`config.mk`:
```
export PLATFORM = asap7
export DESIGN_NAME = exe_lsu_stage
export DESIGN_NICKNAME = d
export VERILOG_FILES = /design/src/rtl/exe_pkg.sv /design/src/rtl/alu.sv /design/src/rtl/exe_lsu_stage.sv
export SDC_FILE = /design/constraint.sdc
export NUM_CORES = 1
export LEC_CHECK = 0
export ABC_AREA = 1
export BUFFER_PORTS_ARGS = -buffer_cell BUFx2_ASAP7_75t_R
export CORE_MARGIN = 1
export CORE_UTILIZATION = 45
export CORNER = TC
export CTS_CLUSTER_DIAMETER = 8
export DETAILED_ROUTE_END_ITERATION = 6
export PLACE_DENSITY_LB_ADDON = 0.1
export SETUP_SLACK_MARGIN = 20.0
export SLEW_MARGIN = 20
export SYNTH_ARGS = -nofsm -noshare
export SYNTH_HDL_FRONTEND = slang
export SYNTH_SLANG_ARGS = --single-unit
```
`constraint.sdc`:
```
# times in ps, capacitances in fF
create_clock -name clk_i -period 1740 [get_ports clk_i]
set_input_delay 174 -clock clk_i [delete_from_list [all_inputs] [get_ports clk_i]]
set_output_delay 174 -clock clk_i [all_outputs]
set_load 5 [all_outputs]
```
`src/rtl/exe_pkg.sv`:
```
// Shared encodings for the execute/memory stage: access sizes, fault codes, FSM states, ALU opcodes.
// Constants only; no logic.
package exe_pkg;

  localparam logic [1:0] SZ_B = 2'b00;
  localparam logic [1:0] SZ_H = 2'b01;
  localparam logic [1:0] SZ_W = 2'b10;
  localparam logic [1:0] SZ_D = 2'b11;

  localparam logic [1:0] FLT_NONE  = 2'b00;
  localparam logic [1:0] FLT_MISAL = 2'b01;
  localparam logic [1:0] FLT_BUS   = 2'b10;

  typedef enum logic [1:0] {
    ST_IDLE = 2'd0,
    ST_BUS  = 2'd1,
    ST_RESP = 2'd2
  } state_e;

  localparam logic [3:0] ALU_ADD   = 4'd0;
  localparam logic [3:0] ALU_SUB   = 4'd1;
  localparam logic [3:0] ALU_SLL   = 4'd2;
  localparam logic [3:0] ALU_SLT   = 4'd3;
  localparam logic [3:0] ALU_SLTU  = 4'd4;
  localparam logic [3:0] ALU_XOR   = 4'd5;
  localparam logic [3:0] ALU_SRL   = 4'd6;
  localparam logic [3:0] ALU_SRA   = 4'd7;
  localparam logic [3:0] ALU_OR    = 4'd8;
  localparam logic [3:0] ALU_AND   = 4'd9;
  localparam logic [3:0] ALU_PASSB = 4'd10;

endpackage

```
`src/rtl/alu.sv`:
```
// Combinational integer ALU, zero latency, no flow control.
// Used for both ALU results and load/store address generation (forced to ADD).
module alu
  import exe_pkg::*;
#(
  parameter int XLEN = 32
) (
  input  logic [3:0]      op_i,
  input  logic [XLEN-1:0] a_i,
  input  logic [XLEN-1:0] b_i,
  output logic [XLEN-1:0] y_o
);

  localparam int SW = $clog2(XLEN);

  logic [SW-1:0] shamt;
  assign shamt = b_i[SW-1:0];

  always_comb begin
    y_o = '0;
    case (op_i)
      ALU_ADD:   y_o = a_i + b_i;
      ALU_SUB:   y_o = a_i - b_i;
      ALU_SLL:   y_o = a_i << shamt;
      ALU_SLT:   y_o = XLEN'($signed(a_i) < $signed(b_i));
      ALU_SLTU:  y_o = XLEN'(a_i < b_i);
      ALU_XOR:   y_o = a_i ^ b_i;
      ALU_SRL:   y_o = a_i >> shamt;
      ALU_SRA:   y_o = $signed(a_i) >>> shamt;
      ALU_OR:    y_o = a_i | b_i;
      ALU_AND:   y_o = a_i & b_i;
      ALU_PASSB: y_o = b_i;
      default:   y_o = '0;
    endcase
  end

endmodule

```
`src/rtl/exe_lsu_stage.sv`:
```
// Registered execute/memory stage: ALU ops in 1 cycle, loads/stores via req/ack bus (min 2 cycles).
// Single entry: accepts only when idle and the output slot is empty or draining; output held while stalled.
module exe_lsu_stage
  import exe_pkg::*;
#(
  parameter int XLEN    = 32,
  parameter int TIMEOUT = 255
) (
  input  logic              clk_i,
  input  logic              rst_i,
  input  logic              in_valid_i,
  output logic              in_ready_o,
  input  logic [4:0]        rd_ptr_i,
  input  logic [XLEN-1:0]   rs1_i,
  input  logic [XLEN-1:0]   rs2_i,
  input  logic [XLEN-1:0]   imm_i,
  input  logic [3:0]        alu_opcode_i,
  input  logic              alu_src_i,
  input  logic              reg_we_i,
  input  logic              mem_we_i,
  input  logic              mem_re_i,
  input  logic [1:0]        mem_hb_i,
  input  logic              mem_ul_i,
  output logic              out_valid_o,
  input  logic              out_ready_i,
  output logic [XLEN-1:0]   rd_o,
  output logic [4:0]        rd_ptr_o,
  output logic              reg_we_o,
  output logic [1:0]        fault_o,
  output logic              bus_req_o,
  output logic              bus_we_o,
  output logic [XLEN-1:0]   bus_addr_o,
  output logic [XLEN-1:0]   bus_wdata_o,
  output logic [XLEN/8-1:0] bus_be_o,
  input  logic [XLEN-1:0]   bus_rdata_i,
  input  logic              bus_ack_i,
  input  logic              bus_err_i
);

  localparam int NB = XLEN / 8;
  localparam int LW = $clog2(NB);
  localparam int TW = (TIMEOUT > 0) ? $clog2(TIMEOUT + 1) : 1;

  function automatic logic [XLEN-1:0] size_mask(input logic [1:0] hb);
    case (hb)
      SZ_B:    size_mask = XLEN'(8'hFF);
      SZ_H:    size_mask = XLEN'(16'hFFFF);
      SZ_W:    size_mask = XLEN'(32'hFFFF_FFFF);
      default: size_mask = '1;
    endcase
  endfunction

  function automatic logic [NB-1:0] gen_be(input logic [1:0] hb, input logic [LW-1:0] lane);
    logic [NB-1:0] m;
    case (hb)
      SZ_B:    m = NB'(1'b1);
      SZ_H:    m = NB'(2'b11);
      SZ_W:    m = NB'(4'hF);
      default: m = '1;
    endcase
    return m << lane;
  endfunction

  // Doubleword is only legal on a 64-bit datapath; elsewhere it reports as misaligned.
  function automatic logic misaligned(input logic [1:0] hb, input logic [2:0] a);
    case (hb)
      SZ_B:    misaligned = 1'b0;
      SZ_H:    misaligned = a[0];
      SZ_W:    misaligned = |a[1:0];
      default: misaligned = (XLEN != 64) || (|a[2:0]);
    endcase
  endfunction

  function automatic logic [XLEN-1:0] load_ext(input logic [XLEN-1:0] data, input logic [LW-1:0] lane,
                                               input logic [1:0] hb, input logic ul);
    logic [XLEN-1:0] sh;
    logic [XLEN-1:0] keep;
    logic            sb;
    sh   = data >> {lane, 3'b000};
    keep = size_mask(hb);
    case (hb)
      SZ_B:    sb = sh[7];
      SZ_H:    sb = sh[15];
      SZ_W:    sb = sh[31];
      default: sb = 1'b0;
    endcase
    return (sh & keep) | (~keep & {XLEN{sb & ~ul}});
  endfunction

  state_e          state_q, state_d;
  logic            out_valid_q, out_valid_d;
  logic [XLEN-1:0] rd_q, rd_d;
  logic [4:0]      rd_ptr_q, rd_ptr_d;
  logic            reg_we_q, reg_we_d;
  logic [1:0]      fault_q, fault_d;
  logic            bus_req_q, bus_req_d;
  logic            bus_we_q, bus_we_d;
  logic [XLEN-1:0] bus_addr_q, bus_addr_d;
  logic [XLEN-1:0] bus_wdata_q, bus_wdata_d;
  logic [NB-1:0]   bus_be_q, bus_be_d;
  logic [TW-1:0]   timer_q, timer_d, timer_inc;
  logic [1:0]      hb_q, hb_d;
  logic            ul_q, ul_d;
  logic            is_load_q, is_load_d;

  logic            is_mem, accept;
  logic [3:0]      alu_op;
  logic [XLEN-1:0] alu_b, alu_y;

  assign is_mem     = mem_we_i | mem_re_i;
  assign alu_op     = is_mem ? ALU_ADD : alu_opcode_i;
  assign alu_b      = alu_src_i ? imm_i : rs2_i;
  assign in_ready_o = (state_q == ST_IDLE) & (~out_valid_q | out_ready_i);
  assign accept     = in_valid_i & in_ready_o;
  assign timer_inc  = timer_q + 1'b1;

  alu #(.XLEN(XLEN)) u_alu (
    .op_i (alu_op),
    .a_i  (rs1_i),
    .b_i  (alu_b),
    .y_o  (alu_y)
  );

  always_comb begin
    state_d     = state_q;
    out_valid_d = out_valid_q;
    rd_d        = rd_q;
    rd_ptr_d    = rd_ptr_q;
    reg_we_d    = reg_we_q;
    fault_d     = fault_q;
    bus_req_d   = bus_req_q;
    bus_we_d    = bus_we_q;
    bus_addr_d  = bus_addr_q;
    bus_wdata_d = bus_wdata_q;
    bus_be_d    = bus_be_q;
    timer_d     = timer_q;
    hb_d        = hb_q;
    ul_d        = ul_q;
    is_load_d   = is_load_q;
    case (state_q)
      ST_IDLE: begin
        if (out_ready_i) out_valid_d = 1'b0;
        if (accept) begin
          rd_ptr_d = rd_ptr_i;
          fault_d  = FLT_NONE;
          if (!is_mem) begin
            out_valid_d = 1'b1;
            rd_d        = alu_y;
            reg_we_d    = reg_we_i;
          end else if (misaligned(mem_hb_i, alu_y[2:0])) begin
            out_valid_d = 1'b1;
            rd_d        = '0;
            reg_we_d    = 1'b0;
            fault_d     = FLT_MISAL;
          end else begin
            state_d     = ST_BUS;
            bus_req_d   = 1'b1;
            bus_we_d    = mem_we_i;
            bus_addr_d  = alu_y;
            bus_be_d    = gen_be(mem_hb_i, alu_y[LW-1:0]);
            bus_wdata_d = (rs2_i & size_mask(mem_hb_i)) << {alu_y[LW-1:0], 3'b000};
            timer_d     = '0;
            hb_d        = mem_hb_i;
            ul_d        = mem_ul_i;
            is_load_d   = ~mem_we_i;
            reg_we_d    = reg_we_i & ~mem_we_i;
          end
        end
      end
      ST_BUS: begin
        timer_d = timer_inc;
        if (bus_err_i || (!bus_ack_i && TIMEOUT != 0 && timer_inc == TW'(TIMEOUT))) begin
          state_d     = ST_RESP;
          bus_req_d   = 1'b0;
          out_valid_d = 1'b1;
          rd_d        = '0;
          reg_we_d    = 1'b0;
          fault_d     = FLT_BUS;
        end else if (bus_ack_i) begin
          state_d     = ST_RESP;
          bus_req_d   = 1'b0;
          out_valid_d = 1'b1;
          rd_d        = is_load_q ? load_ext(bus_rdata_i, bus_addr_q[LW-1:0], hb_q, ul_q) : '0;
        end
      end
      ST_RESP: begin
        if (out_ready_i) begin
          out_valid_d = 1'b0;
          state_d     = ST_IDLE;
        end
      end
      default: state_d = ST_IDLE;
    endcase
  end

  always_ff @(posedge clk_i) begin
    if (rst_i) begin
      state_q     <= ST_IDLE;
      out_valid_q <= 1'b0;
      rd_q        <= '0;
      rd_ptr_q    <= '0;
      reg_we_q    <= 1'b0;
      fault_q     <= FLT_NONE;
      bus_req_q   <= 1'b0;
      bus_we_q    <= 1'b0;
      bus_addr_q  <= '0;
      bus_wdata_q <= '0;
      bus_be_q    <= '0;
      timer_q     <= '0;
      hb_q        <= SZ_B;
      ul_q        <= 1'b0;
      is_load_q   <= 1'b0;
    end else begin
      state_q     <= state_d;
      out_valid_q <= out_valid_d;
      rd_q        <= rd_d;
      rd_ptr_q    <= rd_ptr_d;
      reg_we_q    <= reg_we_d;
      fault_q     <= fault_d;
      bus_req_q   <= bus_req_d;
      bus_we_q    <= bus_we_d;
      bus_addr_q  <= bus_addr_d;
      bus_wdata_q <= bus_wdata_d;
      bus_be_q    <= bus_be_d;
      timer_q     <= timer_d;
      hb_q        <= hb_d;
      ul_q        <= ul_d;
      is_load_q   <= is_load_d;
    end
  end

  assign out_valid_o = out_valid_q;
  assign rd_o        = rd_q;
  assign rd_ptr_o    = rd_ptr_q;
  assign reg_we_o    = reg_we_q;
  assign fault_o     = fault_q;
  assign bus_req_o   = bus_req_q;
  assign bus_we_o    = bus_we_q;
  assign bus_addr_o  = bus_addr_q;
  assign bus_wdata_o = bus_wdata_q;
  assign bus_be_o    = bus_be_q;

endmodule

```
==> impl_results.md, run 1 <==
* First-pass GRT wire length at 14.6 mm
* Number of vias per cell at 8.08
* Worst min-delay path category: register to register
* Power density normalized to cell area at 1450 mW/mm^2
* Post-route design area at 324 um^2
* HPWL reported at the end of detailed placement at 8.57 mm
* Gate power share at 50.5%
* Iter 0 DRT Violations at 391
* Global routing M4 resource utilization at 4.05%
* Syn-to-layout area delta at 8.07%
* Required time worst endpoint at 1804 ps
* Std cell rows at 95
* Total negative slack for setup checks at 0 ps
* Net count after synthesis at 3146
* Share of final-layout standard cells stronger than drive strength 1 at 22.3%
* Max-slew headroom at 21.5%
* Share of the yosys chip area belonging to registers at 12.2%
* Worst-case clock skew at 11.9 ps
* Achievable frequency at 836 MHz
* Synth Register Bits at 125
* Count of pins over their slew limit at 0
* Top Usage Layer GRT: M2
* Internal power at 262 uW
* Slowest library cell on the worst path: INVx3_ASAP7_75t_R
* WL M2 at 3.69 mm
* M3 track demand over resource at 32.0%
* Routed wire length at 10.3 mm
* Clock sink count at 125
* Worst slack, placed at 539 ps
* Crit path largest cell delay at 149 ps
* GR Layer Usage M2 at 36.2%
* Critical path arrival at 1261 ps
* Overall overflow remaining after global route at 0
* Worst Setup End Kind: register
* Post-CTS Setup Inserts at 0
* Post-layout instance count excluding filler cells at 3392
* Syn Inst Count at 2994
* Routed Antenna Nets at 0
* Critical path type: primary input to register
* Num ports at 262
* PnR worst setup slack at 543 ps
* Final net count at 3293
* Leakage power total at 0.277 uW
* Net Sw Frac at 44.0%
* Num CTS Buffers at 17
* DIE WIDTH at 27.8 um
* Final hold viol count at 0
* Clock network latency to the later pin of the worst-skew pair at 86 ps
* Number of hold-repair buffers added at the cts stage at 0
* Number of global-route vias before repair at 23774
* Hold Crit Depth at 1
* Psw at 206 uW
* Nature of the critical path startpoint: primary input
* RSZ-0062 raised after global routing: false
* M4 layer wire length in the routed design at 1.29 mm
* Clock tree from TritonCTS: done
* Placeable core region at 661 um^2
* Maximum number of pins on one net before global-route repair at 62
* Crit path top cell by count: NAND2x1_ASAP7_75t_R
* Number of antenna diodes at 0
* Total placed instance area at 315 um^2
* M3 Wirelength at 4.94 mm
* Cell-by-cell listing of the critical path: BUFx3 -> INVx3 -> BUFx3 -> NAND2x1 -> NAND2x1 -> BUFx6f -> INVx3 -> AOI21x1 -> NAND2x1 -> OAI21x1 -> NOR2x1 -> AOI21x1 -> NAND2x1 -> NOR2x1 -> BUFx3 -> AOI21x1 -> NOR3x1 -> NAND2x1 -> BUFx3 -> NOR2x1 -> NAND2x1 -> AOI21x1
* Number of warnings reported in the yosys synthesis log at 1
* Area taken by flip-flops and latches at 36.5 um^2
* Clock transition at path regs at 13 ps
* Count of max-cap constraint violations at 0
* Top fanout value on the critical path at 61
* Shortest clock period the worst path allows after layout at 1197 ps
* Die ar. at 773 um^2
* Routability congestion estimate at 0.664
* Number of instances resized during post-cts repair at 0
* Crit share post-route at 68.8%
* Number of endpoints failing setup at the final stage at 0
* Reg power frac at 20.9%
* Mapped Avg Cell Area at 0.100 um^2
* Detail-routed net length per standard cell at 3.03 um
* Buffer depth of the longest clock path at 2
* Total DRC errors in the routed layout at 0
* Area of the multi-input gates at 231 um^2
* GRT Total Usage at 15.7%
* Starting Density at 45.4%
* Chip height at 27.8 um
* Part of the power in the clock network at 28.6%
* Netlist Area Pre-Place at 300 um^2
* Post-route total power at 469 uW
* Number of optimization iterations in the first detailed-route pass at 4
* IO Port Bufs at 261
* Outcome: completed
* Library cells used by synthesis at 39
* Cell at the root of the clock tree: BUFx8_ASAP7_75t_R
* Worst r2r path cells at 10
* Worst IR Drop VDD at 0.000964 V
* Inst Count DP at 3358
* Filler cells at 3868
* Vias at 27393
* Transition time at the pin with the least slew margin at 251 ps
* CTS H-Tree Depth at 4
## routing by layer
metal  up-vias  share of wire (%)
M1       10066                  -
M7           -                  0
M4         251                 13
M6           0             0.0097
M5           4                3.4
M3        2047                 48
M2       15025                 36
## cells by family after synthesis
logic type / Yosys count / share of synthesized area (%)
adder cells (fa/ha/maj): 20 / 0.924
AO/OA/AOI/OAI: 1104 / 40.8
XOR/XNOR: 32 / 1.71
buffers and inverters: 599 / 10.8
flip-flops: 125 / 12.2
AND/OR/NAND/NOR: 1114 / 33.6
## worst max-delay path, delay by kind of cell
kind                   cells  cell delay, ps
AOI/OAI and AO/OA          5             114
buffers and inverters      7             497
and+or+nand+nor           10             352
## synth_stat cells (all sizes together)
library cell / count / share of area (%)
AOI21: 279 / 11
OR5: 1 / 0.039
OA221: 1 / 0.078
NOR2: 321 / 9.6
AOI22: 21 / 1.0
OA21: 152 / 5.2
AOI211: 10 / 0.58
OAI21: 316 / 12
AND2: 127 / 3.7
BUF: 158 / 4.3
AO221: 3 / 0.15
DFFHQN: 125 / 12
AO32: 12 / 0.47
AND4: 2 / 0.068
OA211: 6 / 0.23
FA: 2 / 0.14
AOI221: 5 / 0.34
AO21: 255 / 7.4
OR3: 33 / 0.96
MAJ: 18 / 0.79
XOR2: 32 / 1.7
OR4: 4 / 0.14
OA22: 3 / 0.15
INV: 441 / 6.5
OR2: 20 / 0.58
NAND2: 517 / 15
OAI22: 41 / 2.0
NOR3: 6 / 0.32
NAND3: 25 / 1.3
AND3: 58 / 1.7
## worst paths after layout
kind                  start        endpoint  slack, ps
min reg2reg  bus_wdata_o[9]  bus_wdata_o[9]         53
max               alu_src_i  bus_wdata_o[5]        543
min          bus_wdata_o[9]  bus_wdata_o[9]         53
max reg2reg      state_q[0]  bus_wdata_o[5]       1227
## metrics by stage
step,hold WS (ps),utilization [%]
after global routing,54.7,49.0
final,53.4,49.0
after CTS,53.3,49.0
after floorplan,50.2,-
after global placement,52.8,47.7
after detailed placement,52.8,47.7
## power by group through the flow
| stage | registers (uW) | logic, uW | clock network, uW |
|---|---|---|---|
| floorplan | 99.6 | 196 | 0 |
| global placement | 100 | 233 | 0 |
| detailed placement | 100 | 234 | 0 |
| CTS | 97.9 | 235 | 135 |
| global route | 98.0 | 245 | 138 |
| finish | 97.9 | 237 | 134 |
## flip-flops by register name, summed over array words and instances, names as in the netlist
signal and cells:
state_q 2, timer_q 8, is_load_q 1, bus_we_o 1, bus_wdata_o 32, fault_o 2, bus_be_o 4, hb_q 2
reg_we_o 1, bus_addr_o 32, bus_req_o 1, out_valid_o 1, rd_ptr_o 5, rd_o 32, ul_q 1
## cell type report
| cell class | instances | area share [%] |
|---|---|---|
| timing repair buffer | 286 | 6.66 |
| inverter | 441 | 6.02 |
| tap | 238 | 2.14 |
| clock inverter | 9 | 0.513 |
| clock buffer | 23 | 2.09 |
| multi-input combinational | 2270 | 71.3 |
| sequential | 125 | 11.3 |
## placed cells by master, fill, tap and decap left out, drive strengths merged, types with 2 or more instances in the layout
cell type / n
AND2: 127
AND3: 58
AND4: 2
AO21: 255
AO221: 3
AO32: 12
AOI21: 279
AOI211: 10
AOI22: 21
AOI221: 5
BUF: 309
CKINVDC: 3
DFFHQN: 125
FA: 2
INV: 447
MAJ: 18
NAND2: 517
NAND3: 25
NOR2: 321
NOR3: 6
OA21: 152
OA211: 6
OA22: 3
OAI21: 316
OAI22: 41
OR2: 20
OR3: 33
OR4: 4
XOR2: 32
Power figures use the tool's default switching activity.
==> run 2: changes to the inputs <==
ABC_AREA = 0   (was 1)
clock period = 1070 ps   (was 1740 ps; I/O delays follow)
==> impl_results.md, run 2 <==
* Outcome: completed
* RSZ-0062 raised after global routing: false
* Number of antenna diodes at 0
* Post-CTS Setup Inserts at 0
* Worst IR Drop VDD at 0.00166 V
* Syn-to-layout area delta at 7.50%
* Total negative slack for setup checks at 0 ps
* Crit path largest cell delay at 117 ps
* Routed Antenna Nets at 0
* Smallest hold slack at 48.7 ps
* Top flip-flop cell by instance count after synthesis: DFFHQNx1_ASAP7_75t_R
* M4 layer wire length in the routed design at 1.04 mm
* Cell at the root of the clock tree: BUFx8_ASAP7_75t_R
* Worst min-delay path category: primary input to register
* Netlist Area Pre-Place at 264 um^2
* Shortest clock period the worst path allows after layout at 824 ps
* M3 Wirelength at 4.76 mm
* Required time worst endpoint at 1137 ps
* Placeable core region at 581 um^2
* Crit-path leading delay family: compound AO/OA/AOI/OAI gates
* Syn Inst Count at 2337
* Filler cells at 3223
* Detail-routed net length per standard cell at 3.61 um
* Routability congestion estimate at 0.644
* CTS H-Tree Depth at 4
* Max-slew headroom at 23.1%
* Count of pins over their slew limit at 0
* Cell-by-cell listing of the critical path: BUFx3 -> NAND2x2 -> OAI21x1 -> BUFx3 -> AO211x2 -> OA211x2 -> OR3x1 -> AND3x1 -> OR5x1 -> AO211x2 -> AO21x2 -> NOR2x1 -> OA21x2 -> OA21x2
* Net count after synthesis at 2489
* DIE WIDTH at 26.2 um
* FFs w/ async S/R, synth at 0%
* Critical path arrival at 891 ps
* Top fanout value on the critical path at 57
* Final hold viol count at 0
* Post-synth top area cell: DFFHQNx1_ASAP7_75t_R
* Nature of the critical path startpoint: primary input
* Number of endpoints failing setup at the final stage at 0
* Die ar. at 688 um^2
* Number of instances resized during post-cts repair at 0
* Clock sink count at 125
* Share of final-layout standard cells stronger than drive strength 1 at 47.4%
* Clock tree from TritonCTS: done
* Vias at 25237
* Leading post-synthesis cells by cell area: DFFHQNx1_ASAP7_75t_R (14%), AO21x1_ASAP7_75t_R (11%), OA211x2_ASAP7_75t_R (9.4%), AND2x2_ASAP7_75t_R (6.4%), BUFx2_ASAP7_75t_R (5.1%)
* Library cells used by synthesis at 45
* Number of hold-repair buffers added at the cts stage at 0
* Number of optimization iterations in the first detailed-route pass at 4
* Commonest non-fill, non-tap cells in the layout: AO21x1_ASAP7_75t_R (323), BUFx2_ASAP7_75t_R (261), OA211x2_ASAP7_75t_R (212), AND2x2_ASAP7_75t_R (194), INVx1_ASAP7_75t_R (192)
* Synth cell count leaders: AO21x1_ASAP7_75t_R (324), OA211x2_ASAP7_75t_R (212), AND2x2_ASAP7_75t_R (194), INVx1_ASAP7_75t_R (194), BUFx2_ASAP7_75t_R (184)
* Number of vias per cell at 9.59
* Chip height at 26.2 um
* Iter 0 DRT Violations at 582
* Share of the yosys chip area belonging to registers at 13.8%
* Maximum number of pins on one net before global-route repair at 83
* Power density normalized to cell area at 2760 mW/mm^2
* Yosys top cell area share at 13.8%
* Clock transition at path regs at 14 ps
* Worst-case clock skew at 14.9 ps
* Routed wire length at 9.49 mm
* Final net count at 2592
* Worst Setup End Kind: register
* Most frequent standard cell in the layout excluding fill and tap cells: AO21x1_ASAP7_75t_R
* Crit share post-route at 77.0%
* Critical path type: primary input to register
* Buffer depth of the longest clock path at 2
* Inst Count DP at 2599
* IO Port Bufs at 261
* Synth Register Bits at 125
* Overall overflow remaining after global route at 0
* Buffers & Inverters on Critical Path at 2
* Post-layout instance count excluding filler cells at 2631
* Highest routed metal layer: M5
* Achievable frequency at 1210 MHz
* Slowest library cell on the worst path: OAI21x1_ASAP7_75t_R
* WL M2 at 3.34 mm
* Mapped Avg Cell Area at 0.113 um^2
* GRT Total Usage at 15.9%
* Std cell rows at 89
* Post-route total power at 785 uW
* Number of warnings reported in the yosys synthesis log at 1
* Most frequent cell after synthesis: AO21x1_ASAP7_75t_R
* Num ports at 262
* Total DRC errors in the routed layout at 0
* Transition time at the pin with the least slew margin at 246 ps
* HPWL reported at the end of detailed placement at 7.41 mm
* Clock network latency to the later pin of the worst-skew pair at 88 ps
* Starting Density at 45.4%
* Num CTS Buffers at 17
* Count of max-cap constraint violations at 0
* First-pass GRT wire length at 13.4 mm
* Leakage power total at 0.235 uW
* Number of global-route vias before repair at 21181
==> run 2: cell count changes in the layout (fill, tap and decap cells not counted), moves of 68 or more <==
cell	before	now
NAND2x1_ASAP7_75t_R	510	98
OAI21x1_ASAP7_75t_R	316	48
NOR2x1_ASAP7_75t_R	311	58
AOI21x1_ASAP7_75t_R	279	36
INVx1_ASAP7_75t_R	432	192
OA211x2_ASAP7_75t_R	6	212
AO221x1_ASAP7_75t_R	3	84
AO21x1_ASAP7_75t_R	255	323
==> run 2: where the power goes <==
part	total, uW	leakage (uW)	switching, uW	internal, uW
registers	167	0.0278	6.87	160
clock network	213	0.0117	76.4	137
logic	404	0.195	224	179
total	785	0.235	308	477
==> run 2: area by class of cell <==
class | instances | area [um^2] | area share, %
clock buffers | 22 | 6.58 | 2.32
well taps | 178 | 5.19 | 1.83
clock inverters | 10 | 1.90 | 0.668
multi-input cells | 1807 | 203 | 71.5
repair buffers | 295 | 22.2 | 7.84
flip-flops and latches | 125 | 36.5 | 12.8
inverters | 194 | 8.51 | 3.00
==> run 2: routing by layer <==
metal,up-vias,global-route usage [%]
M1,8868,-
M2,14020,35.6
M3,2093,33.5
M4,256,3.48
M5,0,3.98
M6,0,0
M7,-,0
==> run 2: path summary, 6_finish.rpt <==
check	start	end	slack (ps)	cells past startpoint
setup / recovery	alu_src_i	bus_wdata_o[19]	246	14
hold / removal	rs2_i[2]	bus_wdata_o[2]	49	2
setup reg to reg	bus_addr_o[0]	rd_o[10]	493	11
hold reg to reg	bus_be_o[1]	bus_be_o[1]	53	1
==> run 2: per-stage QoR <==
stage	utilization, %	setup slack (ps)	instance area, um^2
global placement	47.4	188	275
CTS	48.8	268	284
global route	48.8	237	284
detailed placement	47.4	177	275
floorplan	-	331	264
finish	48.8	246	284
==> run 2: cells by family after synthesis <==
kind of cell               after synthesis  synth area share (%)
AOI/OAI and AO/OA                     1066                  48.8
and+or+nand+nor                        605                  20.5
buffers and inverters                  405                  9.33
DFF                                    125                  13.8
xor gates and xnor gates                69                  4.20
adders and majority gates               67                  3.39
